`src/rtl/alu_pkg.sv`:
```
// Shared encodings for the ALU sequencer: request ops, ALU commands, states, status codes.
// Latency: n/a (constants and pure functions only).
// Backpressure: n/a.
package alu_pkg;

    localparam int DATA_W = 15;

    // Request opcodes; 5..7 are illegal
    localparam logic [2:0] OP_ADD = 3'd0;
    localparam logic [2:0] OP_SUB = 3'd1;
    localparam logic [2:0] OP_AND = 3'd2;
    localparam logic [2:0] OP_MUL = 3'd3;
    localparam logic [2:0] OP_DIV = 3'd4;

    // ALU command inputs
    localparam logic [2:0] CMD_ADD = 3'd0;
    localparam logic [2:0] CMD_SUB = 3'd1;
    localparam logic [2:0] CMD_AND = 3'd2;
    localparam logic [2:0] CMD_MP0 = 3'd3;
    localparam logic [2:0] CMD_MP1 = 3'd4;
    localparam logic [2:0] CMD_DV0 = 3'd5;
    localparam logic [2:0] CMD_DV1 = 3'd6;

    // Response status
    localparam logic [1:0] STAT_OK       = 2'b00;
    localparam logic [1:0] STAT_PAR_ERR  = 2'b01;
    localparam logic [1:0] STAT_ILLEGAL  = 2'b10;
    localparam logic [1:0] STAT_DIV_ZERO = 2'b11;

    // +0 in ones' complement with odd parity attached
    localparam logic [15:0] WORD_POS_ZERO = 16'h0001;

    typedef enum logic [1:0] {
        ST_IDLE  = 2'd0,
        ST_PASS1 = 2'd1,
        ST_PASS2 = 2'd2,
        ST_RESP  = 2'd3
    } state_e;

    // ALU command for a given op on its first or second pass.
    // MUL yields low then high product; DIV yields quotient then remainder.
    function automatic logic [2:0] pass_cmd(input logic [2:0] op, input logic second);
        logic [2:0] cmd;
        cmd = CMD_ADD;
        case (op)
            OP_SUB:  cmd = CMD_SUB;
            OP_AND:  cmd = CMD_AND;
            OP_MUL:  cmd = second ? CMD_MP1 : CMD_MP0;
            OP_DIV:  cmd = second ? CMD_DV0 : CMD_DV1;
            default: cmd = CMD_ADD;
        endcase
        return cmd;
    endfunction

endpackage

```
`src/rtl/odd_parity.sv`:
```
// Builds an odd-parity word {d, ~^d} from a data magnitude.
// Latency: combinational.
// Backpressure: none.
module odd_parity #(
    parameter int DATA_W = 15
) (
    input  logic [DATA_W-1:0] data_i,
    output logic [DATA_W:0]   word_o
);

    // Parity bit chosen so the XOR of the whole word is 1
    assign word_o = {data_i, ~^data_i};

endmodule

```
`src/rtl/alu_op_sequencer.sv`:
```
// Sequences one request through the ones'-complement ALU (1 or 2 passes) and returns hi/lo words.
// Latency: accept->rsp_valid 1 cycle on error, 2 cycles single-pass, 3 cycles MUL/DIV.
// Backpressure: one request in flight; req_ready only in IDLE, response held until rsp_ready.
module alu_op_sequencer
    import alu_pkg::*;
#(
    parameter int DATA_W       = 15,
    parameter bit CHECK_PARITY = 1'b1
) (
    input  logic              clk,
    input  logic              rst_n,
    input  logic              req_valid,
    output logic              req_ready,
    input  logic [2:0]        req_op,
    input  logic [DATA_W:0]   req_a,
    input  logic [DATA_W:0]   req_b,
    output logic [DATA_W:0]   alu_a,
    output logic [DATA_W:0]   alu_b,
    output logic [2:0]        alu_cmd,
    input  logic [DATA_W-1:0] alu_res,
    output logic              rsp_valid,
    input  logic              rsp_ready,
    output logic [DATA_W:0]   rsp_hi,
    output logic [DATA_W:0]   rsp_lo,
    output logic [1:0]        rsp_status
);

    state_e            state_q, state_d;
    logic [2:0]        op_q, op_d;
    logic [DATA_W:0]   alu_a_q, alu_a_d;
    logic [DATA_W:0]   alu_b_q, alu_b_d;
    logic [DATA_W:0]   rsp_hi_q, rsp_hi_d;
    logic [DATA_W:0]   rsp_lo_q, rsp_lo_d;
    logic [1:0]        rsp_status_q, rsp_status_d;

    logic [DATA_W:0]   a_chk_word, b_chk_word, res_word;
    logic              a_par_err, b_par_err, div_zero;
    logic [1:0]        acc_status;

    // A received word is bad when it differs from its data with correct parity re-attached
    odd_parity #(.DATA_W(DATA_W)) u_par_a   (.data_i(req_a[DATA_W:1]), .word_o(a_chk_word));
    odd_parity #(.DATA_W(DATA_W)) u_par_b   (.data_i(req_b[DATA_W:1]), .word_o(b_chk_word));
    odd_parity #(.DATA_W(DATA_W)) u_par_res (.data_i(alu_res),         .word_o(res_word));

    assign a_par_err = (a_chk_word != req_a);
    assign b_par_err = (b_chk_word != req_b);
    // Both +0 and -0 divisors are rejected
    assign div_zero  = (req_op == OP_DIV) &&
                       ((req_b[DATA_W:1] == '0) || (&req_b[DATA_W:1]));

    // Error checks on the incoming request, highest priority first
    always_comb begin
        acc_status = STAT_OK;
        if (req_op > OP_DIV) begin
            acc_status = STAT_ILLEGAL;
        end else if (CHECK_PARITY && (a_par_err || b_par_err)) begin
            acc_status = STAT_PAR_ERR;
        end else if (div_zero) begin
            acc_status = STAT_DIV_ZERO;
        end
    end

    // Next-state and datapath capture for the sequencer
    always_comb begin
        state_d      = state_q;
        op_d         = op_q;
        alu_a_d      = alu_a_q;
        alu_b_d      = alu_b_q;
        rsp_hi_d     = rsp_hi_q;
        rsp_lo_d     = rsp_lo_q;
        rsp_status_d = rsp_status_q;
        case (state_q)
            ST_IDLE: begin
                if (req_valid) begin
                    alu_a_d      = req_a;
                    alu_b_d      = req_b;
                    op_d         = req_op;
                    rsp_hi_d     = WORD_POS_ZERO;
                    rsp_lo_d     = WORD_POS_ZERO;
                    rsp_status_d = acc_status;
                    state_d      = (acc_status == STAT_OK) ? ST_PASS1 : ST_RESP;
                end
            end
            ST_PASS1: begin
                if (op_q == OP_MUL) begin
                    rsp_lo_d = res_word;
                    state_d  = ST_PASS2;
                end else if (op_q == OP_DIV) begin
                    rsp_hi_d = res_word;
                    state_d  = ST_PASS2;
                end else begin
                    rsp_hi_d = res_word;
                    state_d  = ST_RESP;
                end
            end
            ST_PASS2: begin
                if (op_q == OP_MUL) begin
                    rsp_hi_d = res_word;
                end else begin
                    rsp_lo_d = res_word;
                end
                state_d = ST_RESP;
            end
            ST_RESP: begin
                if (rsp_ready) begin
                    state_d = ST_IDLE;
                end
            end
            default: state_d = ST_IDLE;
        endcase
    end

    // ALU command is only non-idle during the compute passes
    always_comb begin
        alu_cmd = CMD_ADD;
        if (state_q == ST_PASS1) begin
            alu_cmd = pass_cmd(op_q, 1'b0);
        end else if (state_q == ST_PASS2) begin
            alu_cmd = pass_cmd(op_q, 1'b1);
        end
    end

    // State and datapath registers; reset returns everything to idle with +0 results
    always_ff @(posedge clk or negedge rst_n) begin
        if (!rst_n) begin
            state_q      <= ST_IDLE;
            op_q         <= OP_ADD;
            alu_a_q      <= '0;
            alu_b_q      <= '0;
            rsp_hi_q     <= WORD_POS_ZERO;
            rsp_lo_q     <= WORD_POS_ZERO;
            rsp_status_q <= STAT_OK;
        end else begin
            state_q      <= state_d;
            op_q         <= op_d;
            alu_a_q      <= alu_a_d;
            alu_b_q      <= alu_b_d;
            rsp_hi_q     <= rsp_hi_d;
            rsp_lo_q     <= rsp_lo_d;
            rsp_status_q <= rsp_status_d;
        end
    end

    assign req_ready  = (state_q == ST_IDLE);
    assign rsp_valid  = (state_q == ST_RESP);
    assign alu_a      = alu_a_q;
    assign alu_b      = alu_b_q;
    assign rsp_hi     = rsp_hi_q;
    assign rsp_lo     = rsp_lo_q;
    assign rsp_status = rsp_status_q;

endmodule

```
`config.mk`:
```
export PLATFORM = asap7
export DESIGN_NAME = alu_op_sequencer
export DESIGN_NICKNAME = d
export VERILOG_FILES = /design/src/rtl/alu_pkg.sv /design/src/rtl/odd_parity.sv /design/src/rtl/alu_op_sequencer.sv
export SDC_FILE = /design/constraint.sdc
export NUM_CORES = 1
export LEC_CHECK = 0
export ABC_CLOCK_PERIOD_IN_PS = 260
export BUFFER_PORTS_ARGS = -buffer_cell BUFx2_ASAP7_75t_R
export CAP_MARGIN = 25
export CELL_PAD_IN_SITES_DETAIL_PLACEMENT = 0
export CELL_PAD_IN_SITES_GLOBAL_PLACEMENT = 2
export CORE_ASPECT_RATIO = 1.5
export CORE_UTILIZATION = 31
export CORNER = TC
export DETAILED_ROUTE_END_ITERATION = 16
export PLACE_DENSITY = 0.85
export SLEW_MARGIN = 0
export SYNTH_ARGS = -nofsm -noshare
export SYNTH_HDL_FRONTEND = slang
export SYNTH_SLANG_ARGS = --single-unit
```
`constraint.sdc`:
```
# times in ps, capacitances in fF
create_clock -name clk -period 260 [get_ports clk]
set_clock_uncertainty 15 [all_clocks]
set_input_delay 39 -clock clk [delete_from_list [all_inputs] [get_ports clk]]
set_output_delay 39 -clock clk [all_outputs]
set_load 2 [all_outputs]
```
`asap7_excerpts/config.mk`:
```
# Excerpt of asap7/config.mk
# The design's config.mk overrides what is set with ?=.
export DONT_USE_CELLS          = *x1p*_ASAP7* *xp*_ASAP7*
export DONT_USE_CELLS          += SDF* ICG*
export IO_PLACER_H             ?= M4
export IO_PLACER_V             ?= M5
export MIN_ROUTING_LAYER       ?= M2
export MIN_CLK_ROUTING_LAYER   ?= M4
export MAX_ROUTING_LAYER       ?= M7
```
`asap7_excerpts/tech.lef`:
```
# Excerpt of asap7/lef/asap7_tech_1x_201209.lef
LAYER M1
  TYPE ROUTING ;
  DIRECTION VERTICAL ;
  PITCH 0.036 ;
  WIDTH 0.018 ;
END M1
LAYER M2
  TYPE ROUTING ;
  DIRECTION HORIZONTAL ;
  WIDTH 0.018 ;
  PITCH 0.045 0.036 ;
END M2
LAYER M3
  TYPE ROUTING ;
  DIRECTION VERTICAL ;
  PITCH 0.036 ;
  WIDTH 0.018 ;
END M3
LAYER M4
  TYPE ROUTING ;
  DIRECTION HORIZONTAL ;
  PITCH 0.048 ;
  WIDTH 0.024 ;
END M4
LAYER M5
  TYPE ROUTING ;
  DIRECTION VERTICAL ;
  PITCH 0.048 ;
  WIDTH 0.024 ;
END M5
LAYER M6
  TYPE ROUTING ;
  DIRECTION HORIZONTAL ;
  PITCH 0.064 ;
  WIDTH 0.032 ;
END M6
LAYER M7
  TYPE ROUTING ;
  DIRECTION VERTICAL ;
  PITCH 0.064 ;
  WIDTH 0.032 ;
  TYPE ROUTING ;
  DIRECTION VERTICAL ;
END M7
# Excerpt of asap7/lef/asap7sc7p5t_28_R_1x_220121a.lef
SITE asap7sc7p5t
  CLASS CORE ;
  SIZE 0.054 BY 0.270 ;
END asap7sc7p5t
```
`asap7_excerpts/setRC.tcl`:
```
# Excerpt of asap7/setRC.tcl
# Resistance in kohm and capacitance in fF, per um of wire. Final timing uses extracted values instead.
set_layer_rc -layer M2 -resistance 4.62311E-02 -capacitance 1.84542E-01
set_layer_rc -layer M3 -resistance 3.63251E-02 -capacitance 1.53955E-01
set_layer_rc -layer M4 -resistance 2.03083E-02 -capacitance 1.89434E-01
set_layer_rc -layer M5 -resistance 1.93005E-02 -capacitance 1.71593E-01
set_layer_rc -layer M6 -resistance 1.18619E-02 -capacitance 1.76146E-01
set_layer_rc -layer M7 -resistance 1.25311E-02 -capacitance 1.47030E-01
set_wire_rc -signal -resistance 3.23151E-02 -capacitance 1.73323E-01
set_wire_rc -clock -resistance 5.13971E-02 -capacitance 1.44549E-01
```
`asap7_excerpts/cells.lib`:
```
/* Parts of the Liberty data used for synthesis and timing (excerpt, values as in the source). It
   holds, for a selection of cell families, the type with the most instances after synthesis of run
   1. It also covers part of the worst setup path after synthesis of run 1. Some of that path's arcs
   have their delay table, in full. Of an arc's conditions, only those that set its delay on the
   path are kept. Units and nominal conditions, the same in each file, are given once. Everything
   else is left out. */
/* asap7/lib/NLDM/asap7sc7p5t_AO_RVT_TT_nldm_211120.lib.gz */
library (asap7sc7p5t_AO_RVT_TT_nldm_211120) {
  delay_model : table_lookup;
  capacitive_load_unit (1,ff);
  leakage_power_unit : "1pW";
  time_unit : "1ps";
  voltage_unit : "1V";
  input_threshold_pct_fall : 50;
  input_threshold_pct_rise : 50;
  nom_temperature : 25;
  nom_voltage : 0.7;
  output_threshold_pct_fall : 50;
  output_threshold_pct_rise : 50;
  slew_lower_threshold_pct_fall : 10;
  slew_lower_threshold_pct_rise : 10;
  slew_upper_threshold_pct_fall : 90;
  slew_upper_threshold_pct_rise : 90;
  operating_conditions (PVT_0P7V_25C) {
    process : 1;
    temperature : 25;
    voltage : 0.7;
  }
  lu_table_template (delay_template_7x7_x1) {
    variable_1 : input_net_transition;
    variable_2 : total_output_net_capacitance;
  }
  cell (AO21x1_ASAP7_75t_R) {
    area : 0.08748;
    leakage_power () {
      value : 121.333;
    }
    pin (Y) {
      direction : output;
      function : "(A1 * A2) + (B)";
    }
    pin (A1) {
      direction : input;
      capacitance : 0.556025;
    }
    pin (A2) {
      direction : input;
      capacitance : 0.57002;
    }
    pin (B) {
      direction : input;
      capacitance : 0.570737;
    }
  }
  cell (AOI21x1_ASAP7_75t_R) {
    area : 0.11664;
    pin (Y) {
      direction : output;
      function : "(!A1 * !B) + (!A2 * !B)";
      timing () {
        related_pin : "B";
        timing_sense : negative_unate;
        timing_type : combinational;
        when : "(A1 * !A2)";
        cell_rise (delay_template_7x7_x1) {
          index_1 ("5, 10, 20, 40, 80, 160, 320");
          index_2 ("0.36, 0.72, 1.44, 2.88, 5.76, 11.52, 23.04");
          values ( \
            "8.80199, 10.2761, 13.1697, 18.8431, 30.0584, 52.3643, 96.8933", \
            "10.3047, 11.7541, 14.7002, 20.4118, 31.6265, 53.9589, 98.4339", \
            "13.0771, 14.8806, 17.9231, 23.5692, 34.8207, 57.2122, 101.641", \
            "16.8376, 19.17, 23.2923, 30.0869, 41.5055, 63.7484, 108.211", \
            "21.7051, 24.8988, 30.3837, 39.5375, 54.1464, 77.5279, 121.396", \
            "28.1571, 32.4026, 39.7459, 52.1511, 71.3536, 102.296, 149.052", \
            "36.7224, 42.3474, 52.0501, 68.4358, 94.4841, 135.466, 197.9" \
          );
        }
      }
    }
    pin (A1) {
      direction : input;
      capacitance : 1.11252;
    }
    pin (A2) {
      direction : input;
      capacitance : 0.963289;
    }
    pin (B) {
      direction : input;
      capacitance : 1.13437;
    }
  }
}
/* asap7/lib/NLDM/asap7sc7p5t_INVBUF_RVT_TT_nldm_220122.lib.gz */
library (asap7sc7p5t_INVBUF_RVT_TT_nldm_211120) {
  lu_table_template (delay_template_7x7_x1) {
    variable_1 : input_net_transition;
    variable_2 : total_output_net_capacitance;
  }
  cell (BUFx3_ASAP7_75t_R) {
    area : 0.08748;
    pin (Y) {
      direction : output;
      function : "A";
      timing () {
        related_pin : "A";
        timing_sense : positive_unate;
        timing_type : combinational;
        cell_rise (delay_template_7x7_x1) {
          index_1 ("5, 10, 20, 40, 80, 160, 320");
          index_2 ("1.44, 2.88, 5.76, 11.52, 23.04, 46.08, 92.16");
          values ( \
            "15.3359, 17.743, 21.9643, 29.8402, 45.2127, 75.7325, 136.685", \
            "17.108, 19.5031, 23.7218, 31.6066, 46.9681, 77.5072, 138.462", \
            "20.3993, 22.7706, 26.961, 34.7612, 50.1283, 80.6707, 141.619", \
            "25.6271, 28.069, 32.3295, 40.228, 55.5787, 85.9752, 146.954", \
            "32.6833, 35.2581, 39.5581, 47.4627, 62.842, 93.3083, 154.336", \
            "41.9449, 44.8229, 49.3642, 57.2867, 72.6131, 103.187, 164.469", \
            "53.6869, 56.99, 62.0785, 70.2437, 85.4655, 115.86, 176.886" \
          );
        }
      }
    }
    pin (A) {
      direction : input;
      capacitance : 0.62959;
    }
  }
  cell (INVx1_ASAP7_75t_R) {
    area : 0.04374;
    leakage_power () {
      value : 51.1588;
    }
    pin (Y) {
      direction : output;
      function : "!A";
    }
    pin (A) {
      direction : input;
      capacitance : 0.619928;
    }
  }
}
/* asap7/lib/NLDM/asap7sc7p5t_SEQ_RVT_TT_nldm_220123.lib */
library (asap7sc7p5t_SEQ_RVT_TT_nldm_220123) {
  cell (DFFASRHQNx1_ASAP7_75t_R) {
    area : 0.37908;
    leakage_power () {
      value : 288.555;
    }
    pin (QN) {
      direction : output;
      function : "IQN";
    }
    pin (CLK) {
      direction : input;
      capacitance : 0.462899;
    }
    pin (D) {
      direction : input;
      capacitance : 0.561679;
    }
    pin (RESETN) {
      direction : input;
      capacitance : 0.73979;
    }
    pin (SETN) {
      direction : input;
      capacitance : 1.07945;
    }
    ff (IQN,IQNN) {
      clear : "!SETN";
      clocked_on : "CLK";
      next_state : "!D";
      preset : "!RESETN";
    }
  }
}
/* asap7/lib/NLDM/asap7sc7p5t_SIMPLE_RVT_TT_nldm_211120.lib.gz */
library (asap7sc7p5t_SIMPLE_RVT_TT_nldm_211120) {
  lu_table_template (delay_template_7x7_x1) {
    variable_1 : input_net_transition;
    variable_2 : total_output_net_capacitance;
  }
  cell (AND2x2_ASAP7_75t_R) {
    area : 0.08748;
    leakage_power () {
      value : 149.786;
    }
    pin (Y) {
      direction : output;
      function : "(A * B)";
    }
    pin (A) {
      direction : input;
      capacitance : 0.483326;
    }
    pin (B) {
      direction : input;
      capacitance : 0.526322;
    }
  }
  cell (AND3x1_ASAP7_75t_R) {
    area : 0.08748;
    pin (Y) {
      direction : output;
      function : "(A * B * C)";
      timing () {
        related_pin : "B";
        timing_sense : positive_unate;
        timing_type : combinational;
        cell_rise (delay_template_7x7_x1) {
          index_1 ("5, 10, 20, 40, 80, 160, 320");
          index_2 ("0.72, 1.44, 2.88, 5.76, 11.52, 23.04, 46.08");
          values ( \
            "22.9573, 26.7061, 33.1734, 44.982, 67.8443, 113.285, 204.001", \
            "24.1001, 27.8392, 34.2918, 46.1185, 68.9829, 114.424, 205.138", \
            "26.3619, 30.0796, 36.5231, 48.3377, 71.2109, 116.645, 207.375", \
            "30.2558, 34.1009, 40.6426, 52.5282, 75.4107, 120.863, 211.598", \
            "36.0929, 39.9638, 46.6283, 58.6928, 81.8073, 127.282, 218.033", \
            "44.0733, 48.1499, 54.9234, 67.0659, 90.2441, 136.11, 226.82", \
            "55.2132, 59.7234, 66.812, 79.244, 102.313, 148.075, 239.221" \
          );
        }
      }
    }
    pin (A) {
      direction : input;
      capacitance : 0.589755;
    }
    pin (B) {
      direction : input;
      capacitance : 0.553015;
    }
    pin (C) {
      direction : input;
      capacitance : 0.55229;
    }
  }
}
```
# Word level (Yosys, flattened, before mapping)
# Cells that the tools add are included.
# op_classes
reduce_logical	15
n_lt_le_gt_ge	1
eq_ne	16
mux	18
# op_table
operator	count
case mux 16 bit (3 select lines)	2
2-to-1 mux 16 bit	3
XNOR reduction 15 bit	3
case mux 3 bit (4 select lines)	2
logical NOT 15 bit	1
AND reduction 15 bit	1
2-to-1 mux 2 bit	6
inequality test 2 bit (second input constant)	5
case mux 2 bit (4 select lines)	1
AND reduction 4 bit	2
== test 3 x 2 -> 1 bit (second input constant)	2
== test 3 bit (second input constant)	2
2-to-1 mux 3 bit	2
== test 2 bit (second input constant)	2
logical NOT 2 bit	2
AND reduction 2 bit	2
== test 3 x 1 -> 1 bit (second input constant)	1
> comparator 3 bit (second input constant)	1
nonzero test 3 bit	1
== test 2 x 1 -> 1 bit (second input constant)	1
logical OR 1 bit	2
2-to-1 mux 1 bit	2
inequality test 1 bit	2
inequality test 2 x 1 -> 1 bit (second input constant)	1
logical AND 1 bit	1
# word_totals
reg_bits	71
wordCells	57
input_bits	54

# Depth between registers and ports, before layout
# Gate-level depths: netlist of run 1.
# logic_depth
depth_word	10
depth_mapped	8
mapped_depth_nobuf	6

# Cells and area by module
# A second synthesis of run 1 with hierarchy kept.
# hier_totals
cells_unflattened	496
area_unflattened_um2	67.841
# by_module_without_submodules
mod	n_inst	seq_area_each_um2	area_per_inst_um2	cells_each
alu_op_sequencer	1	26.915	57.343	409
odd_parity	3	0.000	3.499	29

# Worst setup path after synthesis of run 1
# No wires, ideal clock.
# synth_path
path_kind	register to register
start	register op_q[1]
end	register rsp_lo_q[0] (netlist: rsp_lo[0])
n_path_buf	1
setup_slack_ps	-5.5
period_less_slack_ps	265.5
arrival_ps	226.9
path_stages_with_launch	8
path_cell_list	DFFASRHQNx1 -> INVx1 -> AND3x1 -> AND2x2 -> AO21x2 -> BUFx3 -> NOR2x1 -> AOI21x1
# synth_via
elab_chain_cells	3
word_cells_on_any_way	4
cone_classes	eq/ne: 3; reduce/logical: 1
# synth_lines
item	line	source
start, declared	alu_op_sequencer.sv:29	logic [2:0] op_q, op_d;
start signal, assigned	alu_op_sequencer.sv:135	op_q <= op_d;
== test 3 x 2 -> 1 bit (*)	alu_op_sequencer.sv:85, alu_op_sequencer.sv:97	
inequality test 2 bit (no source line)	-	
AND reduction 4 bit (no source line) (*)	-	
end signal, assigned	alu_op_sequencer.sv:139	rsp_lo_q <= rsp_lo_d;
end, declared	alu_op_sequencer.sv:33	logic [DATA_W:0] rsp_lo_q, rsp_lo_d;
# Every way passes the cells marked *; elsewhere a longest branch is shown, timed or not.
# A chain may end at the register's enable or synchronous reset.

# Worst setup path after layout of run 1
# layout_path
start	register state_q[1]
end	output alu_cmd[1]
# layout_via
elab_chain_cells	3
word_cells_on_any_way	4
cone_classes	eq/ne: 2; mux: 2
# layout_lines
item	line	source
start, declared	alu_op_sequencer.sv:28	state_e state_q, state_d;
start signal, assigned	alu_op_sequencer.sv:134	state_q <= state_d;
== test 2 bit	alu_op_sequencer.sv:118	end else if (state_q == ST_PASS2) begin
2-to-1 mux 3 bit	alu_op_sequencer.sv:118	
2-to-1 mux 3 bit (*)	alu_op_sequencer.sv:116	if (state_q == ST_PASS1) begin
end, declared	alu_op_sequencer.sv:19	output logic [2:0] alu_cmd,
# Marks and branches as above.

# Cells and area after synthesis of run 1, for the excerpt's cell types
# synth_cell_usage
cell	count	total_area_um2
INVx1	74	3.237
DFFASRHQNx1	71	26.915
AO21x1	69	6.036
AND2x2	58	5.074
BUFx3	6	0.525
AND3x1	4	0.350
AOI21x1	3	0.350
other types (22)	122	14.420
total	407	56.906

# Worst setup path after synthesis of run 1, arc by arc
# No wires, ideal clock.
# synth_launch
path_kind	register to register
launch_clock_arrival_ps	0.0
# synth_arcs
cell	pins	edges	input_transition_ps	load_cap_fF	arc_delay_ps
DFFASRHQNx1	CLK->QN	rise->fall	0.0	2.73	64.5
INVx1	A->Y	fall->rise	37.1	2.20	23.7
AND3x1	B->Y	rise->rise	28.2	2.03	34.4
AND2x2	B->Y	rise->rise	24.2	0.57	23.0
AO21x2	B->Y	rise->rise	8.4	4.20	22.9
BUFx3	A->Y	rise->rise	23.6	7.40	30.2
NOR2x1	B->Y	rise->fall	25.9	1.13	14.7
AOI21x1	B->Y	fall->rise	17.9	0.56	13.5
# synth_path_end
arrival_ps	226.9
required_time_ps	221.4
setup_slack_ps	-5.5

==> reports/results.txt, run 1 <==
The run finished, with violations left. The checks that failed: negative setup slack. After synthesis, flip-flops and latches occupy 47.30% of the total area. Class of the most critical hold timing path: input pin to register.

After detailed routing, the average wire length per cell comes to 1.663 µm. For this block, wires on M2 add up to 471 µm. The slack of the critical path is -56.89 ps, and the post-detailed-route count of antenna-violating nets is 0.

The launch point of the critical path is state_q[1]. Wire segments on M4 add up to 134 µm in the final route. For the final routed database, the setup TNS stands at -1294 ps. In the synthesized netlist the async set-or-reset flop fraction comes to 100.0%.

The number of global-route vias before repair is 4573. The max-slew violation count came out at 0. In this run the most critical hold path is launched from rsp_ready. After technology mapping, the gate count stands at 407. For this run, design rule violations remaining after detail routing come to 0.

From synthesis to final layout, the design area changed by 50.58%. Overall power consumption after layout is estimated at 1839 µW. After routing the design area is 85.69 µm². At the pin with the least slew margin, the transition time is 134.1 ps. The tools report the number of detailed-routing iterations run before antenna repair as 4.

The number of antenna diodes in the final layout is 0. In this run the tool buffered the top-level ports with 124 buffer cells. For this run, the post-layout net count is 754. The standard-cell row count was 61; the number of buffers on the longest clock path was 2. The clock edge transition at the registers on the reported setup and hold paths was 25 ps; the number of buffers inserted during clock tree synthesis was 9. The total track usage was 6.754%. The highest ir drop seen on vdd was 0.01200 V. Entering global routing, the biggest net connects 64 pins.

The clock sink count came out at 71. Setup repair after global routing could not meet its margin everywhere. The fraction of layout instances using a drive strength above 1 was 55.32%; the number of library cell types mapped by synthesis was 29. Estimated wirelength of the detail-placed design: 986.1 µm.

The clock period minus final worst setup slack works out to 316.9 ps. The total number of H-tree levels is 3. Number of max-cap violations: 0.

For the detailed-routed wire length on M3, the log shows 722 µm. Power spread over the standard cell area amounts to 21460 nW/µm². After floorplanning, the core was sized to cover 181.4 µm². The worst pin sits at a relative slew slack of 58.09%.

The worst endpoint required time is 206 ps. The worst setup path is captured at an output pin. The initial utilization of the core area, before any placement, comes to 31.36%.

Clock tree synthesis selected as its root buffer the cell BUFx4_ASAP7_75t_R. The die width was 13.06 µm; the mapped cell area was 56.91 µm². During I/O placement, the number of pins put on the boundary was 125. The finished layout holds 827 standard cells, fillers aside. Of the available clock period, the critical path in the final layout requires 121.9%. The floorplan step set the die height to 18.59 µm. The average instance area after synthesis was 0.1398 µm²; the total via count after detailed routing was 4436. The analysis attributes to cell leakage a power of 0.06982 µW.

The main flop type after synthesis is DFFASRHQNx1_ASAP7_75t_R. In this run the critical register-to-register path is launched from op_q[1]. TritonCTS built the clock tree. In this run the worst path has a maximum fanout of 3. The logs give 0 for the count of endpoints failing hold in the final timing report and 0.5225 for the global placer's final weighted congestion.

Setup violations remaining at the end of the flow were counted as 69. For the clock latency reported for the late side of the worst-skew pair, the log shows 63 ps. The tools report the count of warnings emitted by yosys as 1.

The die covers 242.9 µm². The worst setup path is launched from a register. The category of the critical setup timing path was register to output pin. In the routed layout, each cell is associated on average with a via count of 5.364. After detailed placement, the design holds a cell count of 735. For the number of design-rule violations left by the first detailed-router iteration, the log shows 35. Summing all placed instances gives a cell area of 74.15 µm². Data on the critical path arrives at its endpoint at 263 ps. Number of flip-flops and latches in the synthesized netlist: 71.

Static timing analysis puts the maximum clock frequency at 3156 MHz. After detailed routing, the total wire length is 1.375 mm. The global-route wire length before repair is 2.130 mm, and the total overflow reported by the global router is 0.
-- final timing paths --
kind                              end  slack, ps  cells past startpoint
max reg2reg                 rsp_hi[9]        -24                      7
min                        state_q[0]          4                      4
max in group asynchronous   rsp_hi[4]        172                      4
min in group asynchronous  rsp_hi[12]          6                      4
min reg2reg                  alu_b[9]         53                      2
max                        alu_cmd[1]        -57                      6
-- state kept, by name (all words and copies together) (netlist names) --
register	flops
alu_a	16
alu_b	16
op_q	3
rsp_hi	16
rsp_lo	16
rsp_status	2
state_q	2
-- worst max-delay path, stage by stage, from the launching register on --
cell	delay [ps]
DFFASRHQNx1_ASAP7_75t_R	65
INVx1_ASAP7_75t_R	17
AND2x2_ASAP7_75t_R	26
AND3x1_ASAP7_75t_R	28
AO21x1_ASAP7_75t_R	17
AO32x1_ASAP7_75t_R	25
BUFx3_ASAP7_75t_R	20
-- Yosys cell counts, types with 2 or more instances --
| master | instances | share of area, % |
|---|---|---|
| AO21x2_ASAP7_75t_R | 2 | 0.36 |
| AO21x1_ASAP7_75t_R | 69 | 11 |
| XNOR2x2_ASAP7_75t_R | 36 | 10 |
| AND3x1_ASAP7_75t_R | 4 | 0.61 |
| OA21x2_ASAP7_75t_R | 5 | 0.90 |
| OR4x1_ASAP7_75t_R | 3 | 0.54 |
| AND4x1_ASAP7_75t_R | 4 | 0.72 |
| BUFx2_ASAP7_75t_R | 8 | 1.0 |
| BUFx3_ASAP7_75t_R | 6 | 0.92 |
| OR3x1_ASAP7_75t_R | 3 | 0.46 |
| AND2x2_ASAP7_75t_R | 58 | 8.9 |
| XOR2x2_ASAP7_75t_R | 4 | 1.1 |
| OR2x2_ASAP7_75t_R | 3 | 0.46 |
| DFFASRHQNx1_ASAP7_75t_R | 71 | 47 |
| BUFx4f_ASAP7_75t_R | 2 | 0.41 |
| INVx1_ASAP7_75t_R | 74 | 5.7 |
| NAND2x1_ASAP7_75t_R | 3 | 0.46 |
| AO32x1_ASAP7_75t_R | 2 | 0.41 |
| XNOR2x1_ASAP7_75t_R | 4 | 1.2 |
| AOI21x1_ASAP7_75t_R | 3 | 0.61 |
| NOR2x1_ASAP7_75t_R | 35 | 5.4 |
-- layer usage --
metal,part of all wire (%),up-vias,global-route usage (%)
M6,0,0,0
M3,53,248,14.66
M2,34,2377,13.12
M7,0,-,0
M5,3.4,0,2.001
M1,-,1761,-
M4,9.7,50,3.080
-- repair_timing --
action                                  in CTS  in global routing
setup buffers                               10                  8
gates resized for setup                     20                 63
endpoints found under the setup margin      24                 74
endpoints found under the hold margin       62                  1
hold buffers                                47                  1
pin swaps                                   10                 34
gates cloned                                 2                  8
-- power breakdown --
group | internal [µW] | switching, µW | total (µW) | leakage, µW
sequential | 467 | 72.5 | 539 | 0.0116
combinational | 568 | 516 | 1080 | 0.0562
clock | 89.5 | 126 | 216 | 0.00200
-- stage by stage --
stage               hold slack [ps]  utilization (%)  setup WS, ps
detailed placement            26.80            40.87        -11.31
finish                        4.215            47.23        -56.89
global route                 0.8115            47.23        -66.92
global placement              26.53            40.87        -9.670
CTS                          0.5867            44.66        -62.66
floorplan                    -2.668                -       -0.7899
-- logic make-up (layout without fill, tap and decap cells) --
logic type             after synthesis  in the layout  share of synthesized area, %
buffers and inverters               90            318                         8.045
XOR/XNOR                            44             44                         12.50
flip-flops                          71             71                         47.30
AO/OA/AOI/OAI                       85             85                         13.86
AND/OR/NAND/NOR                    116            116                         18.22
other                                1             71                       0.07686
-- cell usage in the layout (no fill, tap or decap), types with 4 or more instances in the layout --
cell                     Yosys  layout
BUFx3_ASAP7_75t_R            6      30
XNOR2x1_ASAP7_75t_R          4       4
BUFx2_ASAP7_75t_R            8     168
INVx1_ASAP7_75t_R           74      72
AO21x1_ASAP7_75t_R          69      69
DFFASRHQNx1_ASAP7_75t_R     71      71
NOR2x1_ASAP7_75t_R          35       6
AND2x2_ASAP7_75t_R          58      56
BUFx6f_ASAP7_75t_R           0      25
XNOR2x2_ASAP7_75t_R         36      36
TIEHIx1_ASAP7_75t_R          1      71
OA21x2_ASAP7_75t_R           5       5
AND4x1_ASAP7_75t_R           4       4
NOR2x2_ASAP7_75t_R           0      29
XOR2x2_ASAP7_75t_R           4       4
BUFx4_ASAP7_75t_R            0       9
INVx4_ASAP7_75t_R            0       4
BUFx12f_ASAP7_75t_R          0       5
-- final cells by class --
class / count / area, µm²
Fill cell: 939 / 95.75
Multi-Input combinational cell: 245 / 27.37
Sequential cell: 71 / 26.91
Timing Repair Buffer: 228 / 19.83
Tap cell: 122 / 3.558
Inverter: 74 / 3.266
Tie cell: 71 / 3.106
Clock buffer: 10 / 1.123
Clock inverter: 6 / 0.5249
No activity file was read; power rests on OpenSTA's default activity.
==> run 2, diff against run 1 <==
--- a/config.mk
+++ b/config.mk
@@ -14,7 +14,7 @@
 export CORE_UTILIZATION = 31
 export CORNER = TC
 export DETAILED_ROUTE_END_ITERATION = 16
-export PLACE_DENSITY = 0.85
+export PLACE_DENSITY = 0.83
 export SLEW_MARGIN = 0
 export SYNTH_ARGS = -nofsm -noshare
 export SYNTH_HDL_FRONTEND = slang
==> reports/results.txt, run 2 (synthesized netlist as in run 1, its figures left out) <==
The logs give 125 (unchanged) for the number of primary I/O pins and 0 (unchanged) for the DRC violation count after routing. For the global placer's final weighted congestion, the log shows 0.5264 (+0.75%). Estimated wirelength of the detail-placed design: 980.3 µm (-0.59%). The power per cell area works out to 21470 nW/µm² (about the same). The arrival time at the worst endpoint is 269 ps (+6 ps).

For the antenna diode instance count, the log shows 0 (unchanged). The post-layout total power was 1795 µW (-2.4%). The post-layout utilization of the core is 46.09% (-1.1 points), and the number of buffers inserted during clock tree synthesis is 9 (unchanged). The share of the clock period used by the worst path came out at 124.2% (+2.3 points).

The run gives 1.662 ps (-2.553 ps) as the hold slack. Clock latency reported for the late side of the worst-skew pair: 64 ps (about the same). Most congested layer reported by global routing: M3. The run gives 0.007650 V (-36%) as the highest ir drop seen on vdd. Setup repair after global routing could not meet its margin everywhere. The worst setup path is captured at an output pin. The total core area was 181.4 µm² (unchanged); the clock period minus final worst setup slack was 323.0 ps (+6.074 ps).

The max-slew violation count was 0 (unchanged); the post-route standard cell area excluding fillers was 83.62 µm² (-2.4%). The run gives 30 (-14%) as the number of design-rule violations left by the first detailed-router iteration. The routing usage on M2 is 13.58% (+0.46 points), and the stage delay of the slowest cell on the critical path is 69 ps (+4 ps).

The fraction of layout instances using a drive strength above 1 is 53.87% (-1.5 points). Class of the most critical hold timing path: input pin to register. The die width came out at 13.06 µm (unchanged). The library cell used most frequently in the layout, excluding fill and tap cells, is BUFx2_ASAP7_75t_R.

The slack of the critical path came out at -62.97 ps (-6.074 ps). The total track usage came out at 6.745% (-0.0094 points). The layout filler cell count was 947 (+0.85%).

The standard-cell row count was 61 (unchanged). The via-per-instance ratio was 5.393 (+0.54%); the global routing usage on M4 was 2.611% (-0.47 points). The run gives 2 (unchanged) as the number of buffers on the longest clock path. Clock sink count: 71 (unchanged). The effective utilization at floorplan was 31.36% (unchanged); the net total in the final layout was 747 (-0.93%). Clock edge transition at the registers on the reported setup and hold paths: 26 ps (about the same).

The area added between synthesis and finish works out to 46.94%. The die outline area was 242.9 µm² (unchanged). The pin count of the biggest net entering global routing is 66 (+3.1%), and the worst endpoint required time is 206 ps (about the same).

The run gives 3 (unchanged) as the total number of H-tree levels. The global-route wire length before repair was 2.124 mm (-0.28%). The count of port buffers added during placement came out at 124 (unchanged). The headroom to the max-slew limit was 61.96% (+3.9 points); the global routing usage on M3 was 14.51% (-0.15 points). The startpoint type of the worst setup path is a register. Total overflow reported by the global router: 0 (unchanged). The critical path goes through INVx1 -> AND2x2 -> AND3x1 -> AO21x1 -> AO32x1 -> BUFx3. The final routed wirelength across all metal layers came out at 1.344 mm (-2.3%). The run gives 4422 (-0.32%) as the total via count after detailed routing.

The wire length per cell after detailed routing is 1.639 µm (-1.4%). The transition time of the tightest slew-check pin was 121.7 ps (-12.39 ps); the number of failing setup endpoints in the final timing report was 60 (-13%). In the layout the commonest cells are BUFx2_ASAP7_75t_R, INVx1_ASAP7_75t_R, DFFASRHQNx1_ASAP7_75t_R, TIEHIx1_ASAP7_75t_R, AO21x1_ASAP7_75t_R. The static leakage is 0.06529 µW (-6.5%), and the achievable frequency is 3096 MHz (-1.9%). The post-detailed-route count of antenna-violating nets is 0 (unchanged). The slowest stage cell on the critical path was DFFASRHQNx1_ASAP7_75t_R.

TritonCTS built the clock tree. The number of max-cap violations was 0 (unchanged); the maximum fanout count along the critical path was 3 (unchanged). The run finished, with violations left. The number of global-route vias before repair is 4447 (-2.8%), and the overall die height is 18.59 µm (unchanged). The final reports fail on negative setup slack.

The worst setup path is of the register to output pin kind. The tools report the root buffer cell as BUFx4_ASAP7_75t_R. Number of detailed-routing iterations run before antenna repair: 3 (-1).

The count of endpoints failing hold in the final timing report was 0 (unchanged); the post-detailed-placement cell area was 74.33 µm² (+0.24%).
## run 2: cell count changes in the layout (fill, tap and decap cells not counted), sizes merged
cell	before	now
BUF	238	232
INV	80	79
## run 2: what timing repair did
item | in CTS | in global routing
pin swaps | 7 | 19
hold endpoints to repair | 59 | 2
setup endpoints to repair | 29 | 50
gates resized for setup | 24 | 36
cloned | 3 | 4
setup buffers | 6 | 6
hold buffers | 48 | 1
## run 2: worst paths after layout
check | start | endpoint | slack (ps) | cells after the start
worst min-delay path | rsp_ready | state_q[0] | 2 | 4
max in group asynchronous | rst_n | rsp_lo[15] | 161 | 5
worst max-delay path | state_q[1] | alu_cmd[1] | -63 | 6
worst min register to register | alu_a[7] | alu_a[7] | 53 | 2
worst max register to register | op_q[1] | rsp_hi[14] | -30 | 7
min in group asynchronous | rst_n | rsp_hi[2] | 16 | 5
## run 2: final cells by class
type,instances,area [µm²],share of cell area (%)
well taps,122,3.558,4.255
inverters,74,3.281,3.923
flip-flops and latches,71,26.91,32.19
repair buffers,221,18.27,21.85
tie cells,71,3.106,3.714
multi-input cells,245,26.70,31.93
clock inverters,5,0.4666,0.5580
clock buffers,11,1.327,1.587
## run 2: critical path: cells and delay by family (launching register included)
family          cells  cell delay (ps)
compound gates      2               44
simple gates        2               52
flops               1               69
buf+inv             2               39
## run 2: through the flow
| step | cells | TNS (ps) | setup WS [ps] |
|---|---|---|---|
| 3_3_place_gp | 737 | -23.69 | -10.27 |
| 6_report | 820 | -792.5 | -62.97 |
| 2_1_floorplan | 477 | -0.7899 | -0.7899 |
| 4_1_cts | 810 | -527.5 | -61.86 |
| 3_5_place_dp | 737 | -45.69 | -12.60 |
| 5_1_grt | 820 | -1327 | -73.42 |
## run 2: routing by layer
layer	share of wire (%)	routed length, µm
M7	0	0
M6	0	0
M5	3.9	53
M4	9.0	121
M3	52	693
M2	35	476
## run 2: where the power goes
part | switching (µW) | internal (µW) | leakage [µW]
Clock | 126 | 105 | 0.00225
Sequential | 69.9 | 467 | 0.0116
Combinational | 496 | 532 | 0.0514
==> run 3, diff against run 2 <==
--- a/config.mk
+++ b/config.mk
@@ -5,7 +5,7 @@
 export SDC_FILE = /design/constraint.sdc
 export NUM_CORES = 1
 export LEC_CHECK = 0
-export ABC_CLOCK_PERIOD_IN_PS = 260
+export ABC_CLOCK_PERIOD_IN_PS = 265
 export BUFFER_PORTS_ARGS = -buffer_cell BUFx2_ASAP7_75t_R
 export CAP_MARGIN = 25
 export CELL_PAD_IN_SITES_DETAIL_PLACEMENT = 0
==> constraint.sdc (replaced) <==
# times in ps, capacitances in fF
create_clock -name clk -period 265 [get_ports clk]
set_clock_uncertainty 15 [all_clocks]
set_input_delay 39.75 -clock clk [delete_from_list [all_inputs] [get_ports clk]]
set_output_delay 39.75 -clock clk [all_outputs]
set_load 2 [all_outputs]
==> reports/results.txt, run 3 (synthesized netlist as in run 1, its figures left out) <==
The run finished, with violations left. The final reports fail on negative hold slack, negative setup slack. The number of cell instances on the worst register-to-register path is 7 (unchanged).

The max-slew violation count was 0 (unchanged); the number of max-cap violations was 0 (unchanged). The tools report the cell total after placement as 730 (-0.95%). The post-detailed-route count of antenna-violating nets came out at 0 (unchanged). The final routed wirelength across all metal layers is 1.317 mm (-2.0%). The post-detailed-placement cell area is 73.83 µm² (-0.67%). The tools report the static leakage as 0.06282 µW (-3.8%).

In this run the worst hold path is classified as input pin to asynchronous set/reset pin. For the net total in the final layout, the log shows 738 (-1.2%). The run gives -55.61 ps (+7.357 ps) as the slack of the critical path. Die outline area: 242.9 µm² (unchanged).

The run gives 125 (unchanged) as the number of primary I/O pins. The antenna diode instance count was 0 (unchanged). The DRC violation count after routing is 0 (unchanged). For the clock latency reported for the late side of the worst-skew pair, the log shows 63 ps (about the same). The run gives 0.008240 V (+7.7%) as the highest ir drop seen on vdd. TritonCTS built the clock tree.

The via-per-instance ratio was 5.340 (-0.97%). For the total number of H-tree levels, the log shows 3 (unchanged). For the setup slack at placement, the log shows -7.729 ps (+4.872 ps). STA classifies the critical path startpoint as a register. Compared with the post-synthesis result, the final layout area differs by 45.17%. Based on the critical path, the design can be clocked at up to 3119 MHz. The total via count after detailed routing was 4331 (-2.1%); the post-layout utilization of the core was 45.53% (-0.55 points). Setup repair after global routing could not meet its margin everywhere. The worst setup path is captured at an output pin. The effective utilization at floorplan was 31.36% (unchanged); the count of endpoints failing hold in the final timing report was 1 (+1).

The worst setup path is of the register to output pin kind. The tools report the headroom to the max-slew limit as 61.42% (-0.54 points). The clock sink count was 71 (unchanged); the hold slack was -0.5208 ps (-2.183 ps). The worst endpoint required time came out at 210 ps (+4 ps). The routing usage on M2 was 13.54% (-0.041 points); the die width was 13.06 µm (unchanged).

The most congested layer reported by global routing is M3. For the pin count of the biggest net entering global routing, the log shows 72 (+9.1%). Dividing the final minimum period by the clock period gives 121.0%. The endpoint identified for the worst register-to-register timing path is rsp_hi[13]. For the number of detailed-routing iterations run before antenna repair, the log shows 4 (+1). Traced cell by cell, the critical path runs through INVx1 -> AND2x2 -> AND3x1 -> AO21x1 -> AO32x1 -> BUFx3. The logs give -20 ps (+10 ps) for the slack of the worst reg-to-reg path and 2 (unchanged) for the number of buffers on the longest clock path. The root buffer cell is BUFx4_ASAP7_75t_R. The global routing usage on M4 came out at 2.862% (+0.25 points). The total core area is 181.4 µm² (unchanged), and the number of global-route vias before repair is 4462 (+0.34%).

The standard-cell row count is 61 (unchanged). The post-route standard cell area excluding fillers is 82.61 µm² (-1.2%), and the number of design-rule violations left by the first detailed-router iteration is 33 (+10%). The slowest stage cell on the critical path is DFFASRHQNx1_ASAP7_75t_R. The post-layout total power was 1741 µW (-3.0%); the global placer's final weighted congestion was 0.5357 (+1.8%). The global-route wire length before repair was 2.101 mm (-1.1%); the clock edge transition at the registers on the reported setup and hold paths was 25 ps (about the same).

The total overflow reported by the global router was 0 (unchanged); the number of failing setup endpoints in the final timing report was 36 (-40%). For the total track usage, the log shows 6.693% (-0.052 points). The library cell used most frequently in the layout, excluding fill and tap cells, is BUFx2_ASAP7_75t_R.

The count of port buffers added during placement was 124 (unchanged). The maximum fanout count along the critical path was 3 (unchanged). The worst register-to-register path begins at op_q[1]. Leaving out fill and tap cells, the most frequent cells in the layout are BUFx2_ASAP7_75t_R, INVx1_ASAP7_75t_R, DFFASRHQNx1_ASAP7_75t_R, TIEHIx1_ASAP7_75t_R, AO21x1_ASAP7_75t_R. The arrival time at the worst endpoint was 266 ps (-3 ps); the wire length per cell after detailed routing was 1.624 µm (-0.92%). The fraction of layout instances using a drive strength above 1 is 52.98% (-0.89 points), and the stage delay of the slowest cell on the critical path is 69 ps (about the same). The overall die height works out to 18.59 µm (unchanged). The estimated wirelength of the detail-placed design is 980.7 µm (about the same), and the clock period minus final worst setup slack is 320.6 ps. The power per cell area works out to 21080 nW/µm² (-1.8%). The count of placed standard cells in the final layout, fillers left out is 811 (-1.1%). The transition time of the tightest slew-check pin was 123.4 ps (+1.720 ps); the global routing usage on M3 was 14.28% (-0.23 points). The number of buffers inserted during clock tree synthesis is 9 (unchanged).
[run 3: cell count changes in the layout (fill, tap and decap cells not counted), moves of 2 or more]
cell,change
BUFx12f_ASAP7_75t_R,-2
BUFx2_ASAP7_75t_R,+5
BUFx3_ASAP7_75t_R,-8
BUFx4f_ASAP7_75t_R,-2
BUFx6f_ASAP7_75t_R,-2
INVx5_ASAP7_75t_R,-2
NOR2x1_ASAP7_75t_R,+2
NOR2x2_ASAP7_75t_R,-2
[run 3: layer usage]
layer	part of all wire [%]	wire length, µm
M7	0	0
M3	52	691
M5	3.3	43
M4	9.1	120
M2	35	462
M6	0	0
[run 3: through the flow]
step           TNS (ps)  hold WS [ps]
6_report         -479.5       -0.5208
5_1_grt          -688.5        0.1939
4_1_cts          -211.7       0.09273
3_5_place_dp     -14.83         55.01
3_3_place_gp     -10.48         55.10
2_1_floorplan         0        -1.918
[run 3: repair_timing]
action,4_1_cts,5_1_grt
cloned,2,4
endpoints found under the hold margin,120,6
pin swaps,3,2
hold buffers,45,6
setup buffers,9,1
resized for setup,13,30
setup endpoints to repair,7,66
[run 3: area by class of cell]
type	count	area, µm²
clock inverters	4	0.5978
fillers	973	98.82
multi-input cells	245	26.74
inverters	74	3.281
well taps	122	3.558
flip-flops and latches	71	26.91
tie cells	71	3.106
repair buffers	212	16.88
clock buffers	12	1.531
[run 3: power by group]
part           internal, µW  switching [µW]
Sequential              458            70.2
Combinational           497             477
Clock                   117             123
[run 3: critical path, delay by kind of cell (launching register included)]
family | cells | cell delay, ps
buffers and inverters | 2 | 37
flip-flops | 1 | 69
AO/OA/AOI/OAI | 2 | 43
AND/OR/NAND/NOR | 2 | 53
[run 3: worst max path at each step]
stage | cells after the start | to | start
2_1_floorplan | 6 | alu_cmd[2] | state_q[1]
3_3_place_gp | 7 | rsp_status[1] | req_a[4]
3_5_place_dp | 7 | rsp_status[1] | req_b[14]
4_1_cts | 6 | alu_cmd[1] | state_q[1]
5_1_grt | 6 | alu_cmd[1] | state_q[1]
6_report | 6 | alu_cmd[1] | state_q[1]
